==> src/rtl/spi_pkg.sv <==
// spi_pkg: shared FSM encodings, opcode constants and widths for the SPI slave.
package spi_pkg;
  localparam int ADDR_SIZE_DEF = 8;
  localparam int CMD_W = ADDR_SIZE_DEF + 2;
  localparam logic [1:0] OP_WR_ADDR = 2'b00;
  localparam logic [1:0] OP_WR_DATA = 2'b01;
  localparam logic [1:0] OP_RD_ADDR = 2'b10;
  localparam logic [1:0] OP_RD_DATA = 2'b11;
  typedef enum logic [2:0] {IDLE, CHK_CMD, WRITE, READ_ADD, READ_DATA} spi_state_t;
  typedef enum logic [1:0] {PH_RX, PH_WAIT, PH_TX} rd_phase_t;
endpackage

==> src/rtl/spi_shift_reg.sv <==
// spi_shift_reg: shift register with parallel load and bit counter; serial in at the LSB, serial out from the MSB.
module spi_shift_reg #(
  parameter int W = 10,
  parameter int CW = 4
) (
  input  logic          clk,
  input  logic          rst_n,
  input  logic          clr,
  input  logic          load,
  input  logic          shift,
  input  logic          sin,
  input  logic [W-1:0]  pdata,
  output logic [W-1:0]  q,
  output logic [CW-1:0] cnt
);
  always_ff @(posedge clk or negedge rst_n) begin
    if (!rst_n) begin
      q <= '0;
      cnt <= '0;
    end else if (clr) begin
      cnt <= '0;
    end else if (load) begin
      q <= pdata;
      cnt <= '0;
    end else if (shift) begin
      q <= {q[W-2:0], sin};
      cnt <= cnt + 1'b1;
    end
  end
endmodule

==> src/rtl/spi_slave.sv <==
// spi_slave: SPI front end for the single-port RAM; MOSI frames become rx_data words and RAM read bytes return on MISO.
// Define SPI_CMD_CHECK_EN to add opcode checking per frame type with a cmd_err strobe.
module spi_slave
  import spi_pkg::*;
#(
  parameter int ADDR_SIZE = ADDR_SIZE_DEF
) (
  input  logic                 clk,
  input  logic                 rst_n,
  input  logic                 SS_n,
  input  logic                 MOSI,
  output logic                 MISO,
  output logic [ADDR_SIZE+1:0] rx_data,
  output logic                 rx_valid,
  input  logic [ADDR_SIZE-1:0] tx_data,
  input  logic                 tx_valid
`ifdef SPI_CMD_CHECK_EN
  ,
  output logic                 cmd_err
`endif
);
  localparam int W = ADDR_SIZE + 2;
  localparam int CW = $clog2(W + 1);
  localparam logic [CW-1:0] RX_LAST = CW'(W - 1);
  localparam logic [CW-1:0] TX_DONE = CW'(ADDR_SIZE);
  spi_state_t state, state_n;
  rd_phase_t phase, phase_n;
  logic [W-1:0] sr_q, word, rx_data_n;
  logic [CW-1:0] cnt;
  logic clr, load, shift, done, ok;
  logic rx_valid_n, miso_n, rd_addr_seen, rd_addr_seen_n;
`ifdef SPI_CMD_CHECK_EN
  logic cmd_err_n;
`endif
  spi_shift_reg #(.W(W), .CW(CW)) u_sr (
    .clk(clk),
    .rst_n(rst_n),
    .clr(clr),
    .load(load),
    .shift(shift),
    .sin(MOSI),
    .pdata({tx_data, 2'b00}),
    .q(sr_q),
    .cnt(cnt)
  );
  always_comb begin
    state_n = state;
    phase_n = phase;
    rx_data_n = rx_data;
    rx_valid_n = 1'b0;
    miso_n = 1'b0;
    rd_addr_seen_n = rd_addr_seen;
    clr = 1'b0;
    load = 1'b0;
    shift = 1'b0;
    done = 1'b0;
    word = {sr_q[W-2:0], MOSI};
`ifdef SPI_CMD_CHECK_EN
    cmd_err_n = 1'b0;
    ok = state == WRITE ? (word[W-1:W-2] == OP_WR_ADDR || word[W-1:W-2] == OP_WR_DATA) :
         state == READ_ADD ? word[W-1:W-2] == OP_RD_ADDR : word[W-1:W-2] == OP_RD_DATA;
`else
    ok = 1'b1;
`endif
    if (state != IDLE && SS_n) begin
      state_n = IDLE;
      clr = 1'b1;
    end else begin
      case (state)
        IDLE: state_n = SS_n ? IDLE : CHK_CMD;
        CHK_CMD: begin
          clr = 1'b1;
          phase_n = PH_RX;
          state_n = !MOSI ? WRITE : rd_addr_seen ? READ_DATA : READ_ADD;
        end
        WRITE, READ_ADD: begin
          shift = 1'b1;
          done = cnt == RX_LAST;
        end
        default: begin
          case (phase)
            PH_RX: begin
              shift = 1'b1;
              done = cnt == RX_LAST;
            end
            PH_WAIT: begin
              load = tx_valid;
              phase_n = tx_valid ? PH_TX : PH_WAIT;
            end
            default: begin
              // MISO is registered, so bit 7 appears one edge after the load
              if (cnt == TX_DONE) begin
                state_n = IDLE;
                rd_addr_seen_n = 1'b0;
                clr = 1'b1;
              end else begin
                miso_n = sr_q[W-1];
                shift = 1'b1;
              end
            end
          endcase
        end
      endcase
    end
    if (done) begin
      state_n = (state == READ_DATA && ok) ? READ_DATA : IDLE;
      phase_n = PH_WAIT;
      clr = 1'b1;
      if (ok) begin
        rx_data_n = word;
        rx_valid_n = 1'b1;
        rd_addr_seen_n = rd_addr_seen | (state == READ_ADD);
      end
`ifdef SPI_CMD_CHECK_EN
      cmd_err_n = !ok;
`endif
    end
  end
  always_ff @(posedge clk or negedge rst_n) begin
    if (!rst_n) begin
      state <= IDLE;
      phase <= PH_RX;
      rx_data <= '0;
      rx_valid <= 1'b0;
      MISO <= 1'b0;
      rd_addr_seen <= 1'b0;
`ifdef SPI_CMD_CHECK_EN
      cmd_err <= 1'b0;
`endif
    end else begin
      state <= state_n;
      phase <= phase_n;
      rx_data <= rx_data_n;
      rx_valid <= rx_valid_n;
      MISO <= miso_n;
      rd_addr_seen <= rd_addr_seen_n;
`ifdef SPI_CMD_CHECK_EN
      cmd_err <= cmd_err_n;
`endif
    end
  end
endmodule

==> config.mk <==
export PLATFORM = asap7
export DESIGN_NAME = spi_slave
export DESIGN_NICKNAME = d
export VERILOG_FILES = /design/src/rtl/spi_pkg.sv /design/src/rtl/spi_shift_reg.sv /design/src/rtl/spi_slave.sv
export SDC_FILE = /design/constraint.sdc
export NUM_CORES = 1
export LEC_CHECK = 0
export BUFFER_PORTS_ARGS = -buffer_cell BUFx2_ASAP7_75t_R
export CAP_MARGIN = 40
export CORE_ASPECT_RATIO = 0.6
export CORE_UTILIZATION = 50
export CORNER = TC
export DETAILED_ROUTE_END_ITERATION = 10
export PLACE_DENSITY = 0.73
export SLEW_MARGIN = 20
export SYNTH_ARGS = -nofsm -noshare
export SYNTH_HDL_FRONTEND = slang
export SYNTH_SLANG_ARGS = --single-unit
export TNS_END_PERCENT = 50
==> constraint.sdc <==
# times in ps, capacitances in fF
create_clock -name clk -period 310 [get_ports clk]
set_input_delay 46.5 -clock clk [delete_from_list [all_inputs] [get_ports clk]]
set_output_delay 46.5 -clock clk [all_outputs]
set_load 2 [all_outputs]
==> results of run 1 <==
-- power groups by stage --
stage	Clock, uW	Combinational [uW]	Sequential, uW
3_5_place_dp	0	195	145
3_3_place_gp	0	194	144
6_report	76.7	196	141
4_1_cts	77.2	196	142
2_1_floorplan	0	177	143
5_1_grt	80.9	204	143
-- stage by stage --
step	util (%)	total power, uW	setup slack, ps	cell area (um2)
after floorplan	-	319.8	42.20	29.39
after global placement	58.77	337.9	26.97	32.03
after detailed placement	58.77	340.0	22.67	32.03
after CTS	60.09	414.6	15.80	32.75
after global routing	60.09	428.2	7.824	32.75
final	60.09	413.7	11.93	32.75
-- Yosys cell counts (all sizes together) --
library cell | number | area share (%)
AO21 | 13 | 4.1
AO32 | 5 | 2.2
OA211 | 3 | 1.2
DFFASRHQN | 32 | 43
AND2 | 6 | 2.1
OAI21 | 4 | 1.7
TIEHI | 1 | 0.16
XNOR2 | 1 | 0.57
OR3 | 4 | 1.2
AO31 | 9 | 7.5
AO22 | 1 | 0.47
OA31 | 3 | 2.3
INV | 32 | 5.0
NOR2 | 4 | 1.2
AND3 | 16 | 5.0
OR2 | 1 | 0.31
AOI21 | 3 | 1.2
AO33 | 1 | 0.52
OA21 | 19 | 6.9
NAND3 | 2 | 2.1
NAND2 | 15 | 5.1
BUF | 11 | 4.9
AND4 | 2 | 0.78
-- placed cells by master (no fill, tap or decap), drive strengths merged, types with 2 or more instances in the layout --
cell / netlist / layout
AO31: 9 / 9
BUF: 11 / 43
OAI21: 4 / 4
OA211: 3 / 3
AOI21: 3 / 3
NOR2: 4 / 4
DFFASRHQN: 32 / 32
TIEHI: 1 / 32
OR3: 4 / 4
OA21: 19 / 19
NAND2: 15 / 15
AND3: 16 / 16
AND4: 2 / 2
AO21: 13 / 13
AO32: 5 / 5
NAND3: 2 / 2
OA31: 3 / 3
AND2: 6 / 6
INV: 32 / 33
-- path summary, 6_finish.rpt --
| kind | cells after the start | endpoint | start |
|---|---|---|---|
| max | 6 | u_sr.q[4] | state[1] |
| min | 1 | phase[1] | rst_n |
| max reg2reg | 6 | u_sr.q[4] | state[1] |
| min reg2reg | 2 | MISO | u_sr.q[9] |
| max in group asynchronous | 1 | u_sr.cnt[2] | rst_n |
| min in group clk | 2 | rx_data[0] | MOSI |
-- state kept, by name (all words and copies together) (netlist names) --
signal	cells
state	3
MISO	1
rd_addr_seen	1
u_sr.q	10
phase	2
rx_data	10
rx_valid	1
u_sr.cnt	4
-- logic make-up (layout without fill, tap and decap cells) --
group                  after synthesis  after routing  share of synthesized area, %
AO/OA/AOI/OAI                       61             61                         28.13
XOR/XNOR                             1              1                        0.5720
buffers and inverters               43             76                         9.984
flip-flops                          32             32                         43.27
other                                1             32                        0.1560
AND/OR/NAND/NOR                     50             50                         17.89
-- final cells by class --
type | count | area [um2]
Tie cell | 32 | 1.400
Clock inverter | 1 | 0.07290
Inverter | 32 | 1.414
Timing Repair Buffer | 36 | 2.799
Multi-Input combinational cell | 112 | 13.06
Sequential cell | 32 | 12.13
Fill cell | 295 | 21.75
Tap cell | 42 | 1.225
Clock buffer | 7 | 0.6415
-- critical path: cells and delay by family (launching register included) --
kind | cells | cell delay [ps]
buffers and inverters | 2 | 60
AOI/OAI and AO/OA | 3 | 97
DFF | 1 | 85
and+or+nand+nor | 1 | 36
-- layer usage --
layer	up-vias	global-route usage, %	share of wire [%]
M3	108	10.94	41
M2	1056	17.90	44
M1	727	-	-
M5	0	2.807	3.8
M7	-	0	0
M4	20	2.933	11
M6	0	0	0
==> metrics, run 1 <==
status complete, no violations; WL per Instance 1.602 um; Max FO, Critical Path 8; endpoints failing hold 0; CTS tree done; Post-Syn Area 28.04 um2; clock share of power 18.5%; Max-slew headroom 55.14%; GPL Wtd Cong 0.5472; grt ovf 0; cell count after placement 286; Post-Synthesis Cells 188; Post-DRT Antenna Nets 0; global-route wire length before repair 779 um; crit path capture type flip-flop; port bufs 24; Routed M2 length 207 um; M3 wire len 193 um; Clock Pin Slew Worst Setup and Hold Paths 33 ps; critical path class flip-flop to flip-flop; core region area 54.50 um2; Tcrit/Tclk final 96.15%; maximum number of pins on one net before global-route repair 33; RSZ-0062 raised after global routing no; FF+latch count, synth 32; final net count 264; post_cts resized 0; syn_area_per_cell 0.1491 um2; overall die width 11.67 um; crit-path cells INVx1 > AND2x2 > OA31x2 > BUFx3 > AO31x2 > OA21x2; pwr/cell area 12630 mW/mm2; Leak 0.02465 uW; Non-Filler Instances 294; Sequential Power Share 34.1%; Antenna diodes 0; fraction of layout cells with a size suffix above 1 38.10%; Max stage delay cell, worst path DFFASRHQNx1; GRT Util Overall 6.931%; Routed WL 471 um; first drt pass iteration count 4; vias in the first global route 1711; CTS Buf Count 5; residual DRC count 0; Final min period 298.1 ps; Syn-to-layout area delta 16.80%; Synth warnings 1; CTS max path bufs 2; clk sink count 32; Clock Skew 5.139 ps; net switching power 163.5 uW; post-CTS setup buffers 0; IO Pins 25; Setup violations, final 0; CP max stage delay 85 ps; Slew Viols, Final 0; total negative slack 0 ps; max cap viols 0; Logic pwr share 47.3%; Die Ht 7.800 um; hold_buf cts 0; CTS H-tree depth 2; hpwl dp 361.3 um; Int Power 250.2 uW; Peak supply drop 4.188 mV; Req. time, crit path 345 ps; register area share after synthesis 43.27%; initial DRC count 47; Sw Ratio 39.52%; initial core utilization 51.44%; startpoint types flip-flop; clock tree root buffer cell BUFx2; Slew @ Worst Pin 143.5 ps; die area 91.00 um2; Tightest Hold Check Type input pin to async pin; Clk Latency, worst-skew pair 52 ps; Arrival @ worst endpoint 333 ps; number of vias per cell 6.500; vias 1911; row count 21; wire length on M4 52 um; Synth cell types 32; R2R setup slack 12 ps; fmax 3.355 GHz; hold slack 10.76 ps
Power figures use the tool's default switching activity.
==> run 2, diff against run 1 <==
--- a/config.mk
+++ b/config.mk
@@ -5,13 +5,14 @@
 export SDC_FILE = /design/constraint.sdc
 export NUM_CORES = 1
 export LEC_CHECK = 0
+export ABC_AREA = 1
 export BUFFER_PORTS_ARGS = -buffer_cell BUFx2_ASAP7_75t_R
 export CAP_MARGIN = 40
 export CORE_ASPECT_RATIO = 0.6
 export CORE_UTILIZATION = 50
 export CORNER = TC
 export DETAILED_ROUTE_END_ITERATION = 10
-export PLACE_DENSITY = 0.73
+export PLACE_DENSITY = 0.72
 export SLEW_MARGIN = 20
 export SYNTH_ARGS = -nofsm -noshare
 export SYNTH_HDL_FRONTEND = slang
==> run 2 against run 1 <==
Compared with the run above:
- register-to-register slack barely moved
- via count rose by 5.1%
- sequential cell count did not move
- worst setup slack got worse by 0.31 ps
- first-iteration DRC count fell by 11%
- design area rose by 8.9%
- die area rose by 6.5%
- core utilization barely moved
- critical path depth rose by 3
- routed wire length rose by 5.5%
- sequential power rose by 9.9%
- combinational power rose by 34%
- critical endpoint unchanged
- highest routed layer unchanged
==> metrics, run 2 <==
max cap viols 0 (unchanged); initial DRC count 42 (-11%); fmax 3.351 GHz (-0.10%); Die Ht 8.035 um (+3.0%); grt ovf 0 (unchanged); ys flop type DFFASRHQNx1; RSZ-0062 raised after global routing no; Antenna diodes 0 (unchanged); CTS max path bufs 2 (unchanged); Post-synth top cells DFFASRHQNx1, INVx1, NAND2x1, NAND3x1, AO21x1; clk sink count 32 (unchanged); initial core utilization 51.16% (-0.29 points); FF+latch count, synth 32 (unchanged); startpoint types flip-flop; Syn-to-layout area delta 17.43%; R2R setup slack 12 ps (about the same); syn_area_per_cell 0.1380 um2 (-7.5%); final net count 296 (+12%); maximum number of pins on one net before global-route repair 33 (unchanged); final setup margin 11.62 ps (-0.3092 ps); Post-Syn Area 30.36 um2 (+8.3%); asr flop ratio synth 100.0% (unchanged); Leak 0.02570 uW (+4.3%); Top Metal Used M5; Yosys top cell area share 39.96% (-3.3 points); CTS Buf Count 5 (unchanged); Slew Viols, Final 0 (unchanged); hpwl dp 389 um (+7.7%); pre-CTS setup slack 8.110 ps (-14.56 ps); crit path capture type flip-flop; Arrival @ worst endpoint 332 ps (about the same); Peak supply drop 6.393 mV (+53%); endpoints failing hold 0 (unchanged); core region area 59.34 um2 (+8.9%); fraction of layout cells with a size suffix above 1 22.89% (-15 points); residual DRC count 0 (unchanged); Max FO, Critical Path 20 (+12); critical path class flip-flop to flip-flop; Synth warnings 1 (unchanged); die area 96.89 um2 (+6.5%); register area share after synthesis 39.96% (-3.3 points); GRT Util Overall 6.576% (-0.35 points); port bufs 24 (unchanged); CTS H-tree depth 2 (unchanged); Setup violations, final 0 (unchanged); GPL Wtd Cong 0.5615 (+2.6%); global-route wire length before repair 831 um (+6.7%); Routed WL 497 um (+5.5%); vias in the first global route 1782 (+4.1%); Clk Latency, worst-skew pair 51 ps (about the same); Clock Skew 4.464 ps (-0.6750 ps); M3 wire len 207 um (+7.3%); worst r2r dst u_sr.q[4]; Tcrit/Tclk final 96.25% (+0.10 points); Synth area leaders DFFASRHQNx1, NAND3x1, OAI21x1; Slew @ Worst Pin 142.8 ps (-0.7503 ps); total negative slack 0 ps (unchanged); FF-to-FF Start state[2]; WL per Instance 1.515 um (-5.4%); commonest cells after routing, fill and taps aside DFFASRHQNx1, TIEHIx1, INVx1; overall die width 12.06 um (+3.4%); CTS tree done; largest registers rx_data x10, u_sr.q x10, u_sr.cnt x4; Req. time, crit path 344 ps (about the same); hold_buf cts 0 (unchanged); Routed M2 length 227 um (+9.7%); most numerous cell in the Yosys netlist DFFASRHQNx1; Tightest Hold Check Type input pin to async pin; Synth cell types 24 (-25%); Synth area leader DFFASRHQNx1; number of vias per cell 6.122 (-5.8%); clock tree root buffer cell BUFx2; filler instances 330 (+12%); Post-DRT Antenna Nets 0 (unchanged); first drt pass iteration count 3 (-1); row count 22 (+4.8%); pwr/cell area 13980 mW/mm2 (+11%); Max-slew headroom 55.38% (+0.23 points); status complete, no violations; wire length on M4 45 um (-13%); Clock Pin Slew Worst Setup and Hold Paths 32 ps (about the same); Final min period 298.4 ps (+0.3092 ps); Post-Synthesis Cells 220 (+17%); R2R depth 9 (+3); IO Pins 25 (unchanged); vias 2008 (+5.1%)
## run 2: worst max path at each step
| stage | startpoint | end | slack [ps] |
|---|---|---|---|
| after floorplan | u_sr.cnt[3] | u_sr.q[4] | 33 |
| after global placement | state[1] | u_sr.cnt[3] | 10 |
| after detailed placement | state[1] | u_sr.cnt[3] | 8 |
| after CTS | state[2] | u_sr.q[6] | 5 |
| after global routing | state[2] | u_sr.q[4] | 2 |
| final | state[2] | u_sr.q[4] | 12 |
## run 2: cell families after synthesis
logic type      count (synthesis)  share of synthesized area (%)
compound gates                 51                          17.29
buf+inv                        44                          8.646
flops                          32                          39.96
other cells                     1                         0.1441
xor+xnor                        2                          1.057
simple gates                   90                          32.90
## run 2: metal layers
layer  vias to the layer above  GRT usage [%]
M1                         790              -
M2                        1081          17.66
M3                         118          10.74
M4                          19          2.110
M5                           0          1.984
M6                           0              0
M7                           -              0
## run 2: area by class of cell
cell class	instances	area, um2	share of cell area [%]
inverter	33	1.516	4.254
clock inverter	1	0.07290	0.2045
clock buffer	7	0.7144	2.004
sequential	32	12.13	34.03
multi-input combinational	143	15.56	43.64
tie	32	1.400	3.926
timing repair buffer	36	2.974	8.344
tap	44	1.283	3.599
## run 2: where the power goes
part | switching (uW) | internal (uW)
sequential | 30.2 | 125
combinational | 162 | 99.9
clock | 42.4 | 39.2
## run 2: what timing repair did
item,4_1_cts,5_1_grt
endpoints found under the hold margin,0,0
endpoints found under the setup margin,0,11
resized for setup,0,0
setup buffers,0,3
## run 2: worst max-delay path: stages (launching register included)
cell and delay, ps:
DFFASRHQNx1 67, BUFx3 32, INVx4 14, NOR2x1 15
AOI21x1 21, OAI21x1 31, NOR2x2 20, BUFx6f 30
AO21x1 33, NAND2x2 11
## run 2: metrics by stage
stage | total power (uW) | hold WS, ps | utilization [%] | cell area [um2] | std cells
6_report | 498.4 | 14.70 | 60.07 | 35.65 | 328
5_1_grt | 517.7 | 15.25 | 60.07 | 35.65 | 328
4_1_cts | 494.8 | 15.25 | 59.63 | 35.39 | 325
3_5_place_dp | 413.7 | 60.31 | 58.30 | 34.60 | 317
3_3_place_gp | 411.3 | 59.08 | 58.30 | 34.60 | 317
2_1_floorplan | 386.2 | 25.34 | - | 31.71 | 251
==> run 3, diff against run 2 <==
--- a/config.mk
+++ b/config.mk
@@ -12,6 +12,7 @@
 export CORE_UTILIZATION = 50
 export CORNER = TC
 export DETAILED_ROUTE_END_ITERATION = 10
+export MAX_ROUTING_LAYER = M5
 export PLACE_DENSITY = 0.72
 export SLEW_MARGIN = 20
 export SYNTH_ARGS = -nofsm -noshare
==> run 3 against run 2 <==
Compared with the run above:
- count of clock-buffer cells in the layout unchanged
- cell count unchanged
- critical path type unchanged
- sequential cell count unchanged
- die area unchanged
- combinational power about the same
- critical path depth decreased by 2
- non-clock buffer count unchanged
==> metrics, run 3 (synthesis gave the netlist of run 2 again) <==
hpwl dp 395.2 um (+1.6%); fmax 3.370 GHz (+0.55%); Max stage delay cell, worst path DFFASRHQNx1; CTS Buf Count 5 (unchanged); Buf/Inv on CP 2 (-1); Die Ht 8.035 um (unchanged); Post-DRT Antenna Nets 0 (unchanged); final net count 296 (unchanged); Tightest Hold Check Type input pin to async pin; GRT Util Overall 8.600% (+2.0 points); GPL Wtd Cong 0.6361 (+13%); vias in the first global route 1713 (-3.9%); number of vias per cell 6.034 (-1.4%); Multi-input gate area 15.56 um2 (unchanged); row count 22 (unchanged); CP Depth 7 (-2); Worst Setup EP u_sr.cnt[2]; Clock Pin Slew Worst Setup and Hold Paths 31 ps (about the same); clock tree root buffer cell BUFx2; commonest cells after routing, fill and taps aside DFFASRHQNx1, TIEHIx1, INVx1; Syn-to-layout area delta 17.43% (unchanged); CTS H-tree depth 2 (unchanged); die area 96.89 um2 (unchanged); R2R depth 7 (-2); Slew @ Worst Pin 144.1 ps (+1.342 ps); Crit. Startpoint state[1]; maximum number of pins on one net before global-route repair 33 (unchanged); Final min period 296.7 ps (-1.627 ps); hold_buf cts 0 (unchanged); core region area 59.34 um2 (unchanged); Req. time, crit path 347 ps (+3 ps); Most Frequent Cell on Critical Path OAI21x1; endpoints failing hold 0 (unchanged); post-CTS setup buffers 0 (unchanged); overall die width 12.06 um (unchanged); R2R setup slack 13 ps (+2 ps); Antenna diodes 0 (unchanged); crit-path cells NAND2x1 > OAI21x1 > BUFx6f > AND2x2 > INVx1 > NAND3x1 > OAI21x1; initial core utilization 51.16% (unchanged); Leak 0.02570 uW (unchanged); Peak supply drop 6.629 mV (+3.7%); pwr/cell area 14000 mW/mm2 (+0.16%); critical path class flip-flop to flip-flop; filler instances 326 (-1.2%); largest registers rx_data x10, u_sr.q x10, u_sr.cnt x4; initial DRC count 51 (+21%); worst r2r dst u_sr.cnt[2]; Max FO, Critical Path 13 (-35%); hold slack 13.53 ps (-1.170 ps); GRT M3 Usage 11.15% (+0.41 points); CTS max path bufs 2 (unchanged); total negative slack 0 ps (unchanged); Sequential Area 12.13 um2 (unchanged); post_cts resized 0 (unchanged); Slew Viols, Final 0 (unchanged); Tcrit/Tclk final 95.73% (-0.52 points); Setup violations, final 0 (unchanged); global-route wire length before repair 829 um (-0.24%); status complete, no violations; Max-slew headroom 54.96% (-0.42 points); port bufs 24 (unchanged); RSZ-0062 raised after global routing no; max cap viols 0 (unchanged); crit path capture type flip-flop; Routed WL 505 um (+1.6%); startpoint types flip-flop; grt ovf 0 (unchanged); CTS tree done; Clock Skew 4.576 ps (+0.1126 ps); Crit path max-delay family simple AND/OR/NAND/NOR gates; fin util 60.07% (unchanged); clk sink count 32 (unchanged); WL per Instance 1.540 um (+1.6%); CP max stage delay 84 ps (+17 ps); GR peak layer M2; Clk Latency, worst-skew pair 52 ps (about the same); vias 1979 (-1.4%); first drt pass iteration count 4 (+1); IO Pins 25 (unchanged); Arrival @ worst endpoint 333 ps (about the same); fraction of layout cells with a size suffix above 1 22.89% (unchanged); GR Util M2 17.36% (-0.30 points); M4 Usage GRT 2.679% (+0.57 points); residual DRC count 0 (unchanged); FF-to-FF Start state[1]
==> run 3: cell counts in the layout (fill, tap and decap cells not counted) <==
No cell type changed its count.
==> run 3: how the worst min path moves through the flow <==
stage	start	endpoint	cells after the start
CTS	rst_n	rx_data[1]	1
detailed placement	u_sr.q[9]	MISO	1
floorplan	rst_n	MISO	0
global route	rst_n	rx_data[1]	1
global placement	u_sr.q[9]	MISO	1
finish	rst_n	rx_data[3]	1
==> run 3: final cells by class <==
type | count | share of cell area (%)
Multi-Input combinational cell | 143 | 43.64
Sequential cell | 32 | 34.03
Timing Repair Buffer | 36 | 8.344
Inverter | 33 | 4.254
Tie cell | 32 | 3.926
Tap cell | 44 | 3.599
Clock buffer | 7 | 2.004
Clock inverter | 1 | 0.2045
==> run 3: power breakdown <==
| group | total [uW] | internal [uW] | switching (uW) |
|---|---|---|---|
| Combinational | 262 | 99.9 | 162 |
| Sequential | 155 | 125 | 30.0 |
| Clock | 82.0 | 39.2 | 42.8 |
| Total | 499 | 264 | 235 |
==> run 3: metrics by stage <==
step	power, uW	area [um2]	instances	setup slack [ps]
2_1_floorplan	386.2	31.71	251	33.33
3_3_place_gp	411.5	34.60	317	10.04
3_5_place_dp	414.5	34.60	317	8.144
4_1_cts	494.4	35.39	325	4.935
5_1_grt	518.9	35.65	328	0.7913
6_report	499.2	35.65	328	13.25
==> run 3: metal layers <==
| metal | vias up | share of wire (%) | wire length (um) |
|---|---|---|---|
| M7 | - | 0 | 0 |
| M3 | 83 | 44 | 221 |
| M5 | 0 | 3.2 | 16 |
| M4 | 18 | 6.3 | 32 |
| M6 | 0 | 0 | 0 |
| M1 | 790 | - | - |
| M2 | 1088 | 47 | 235 |
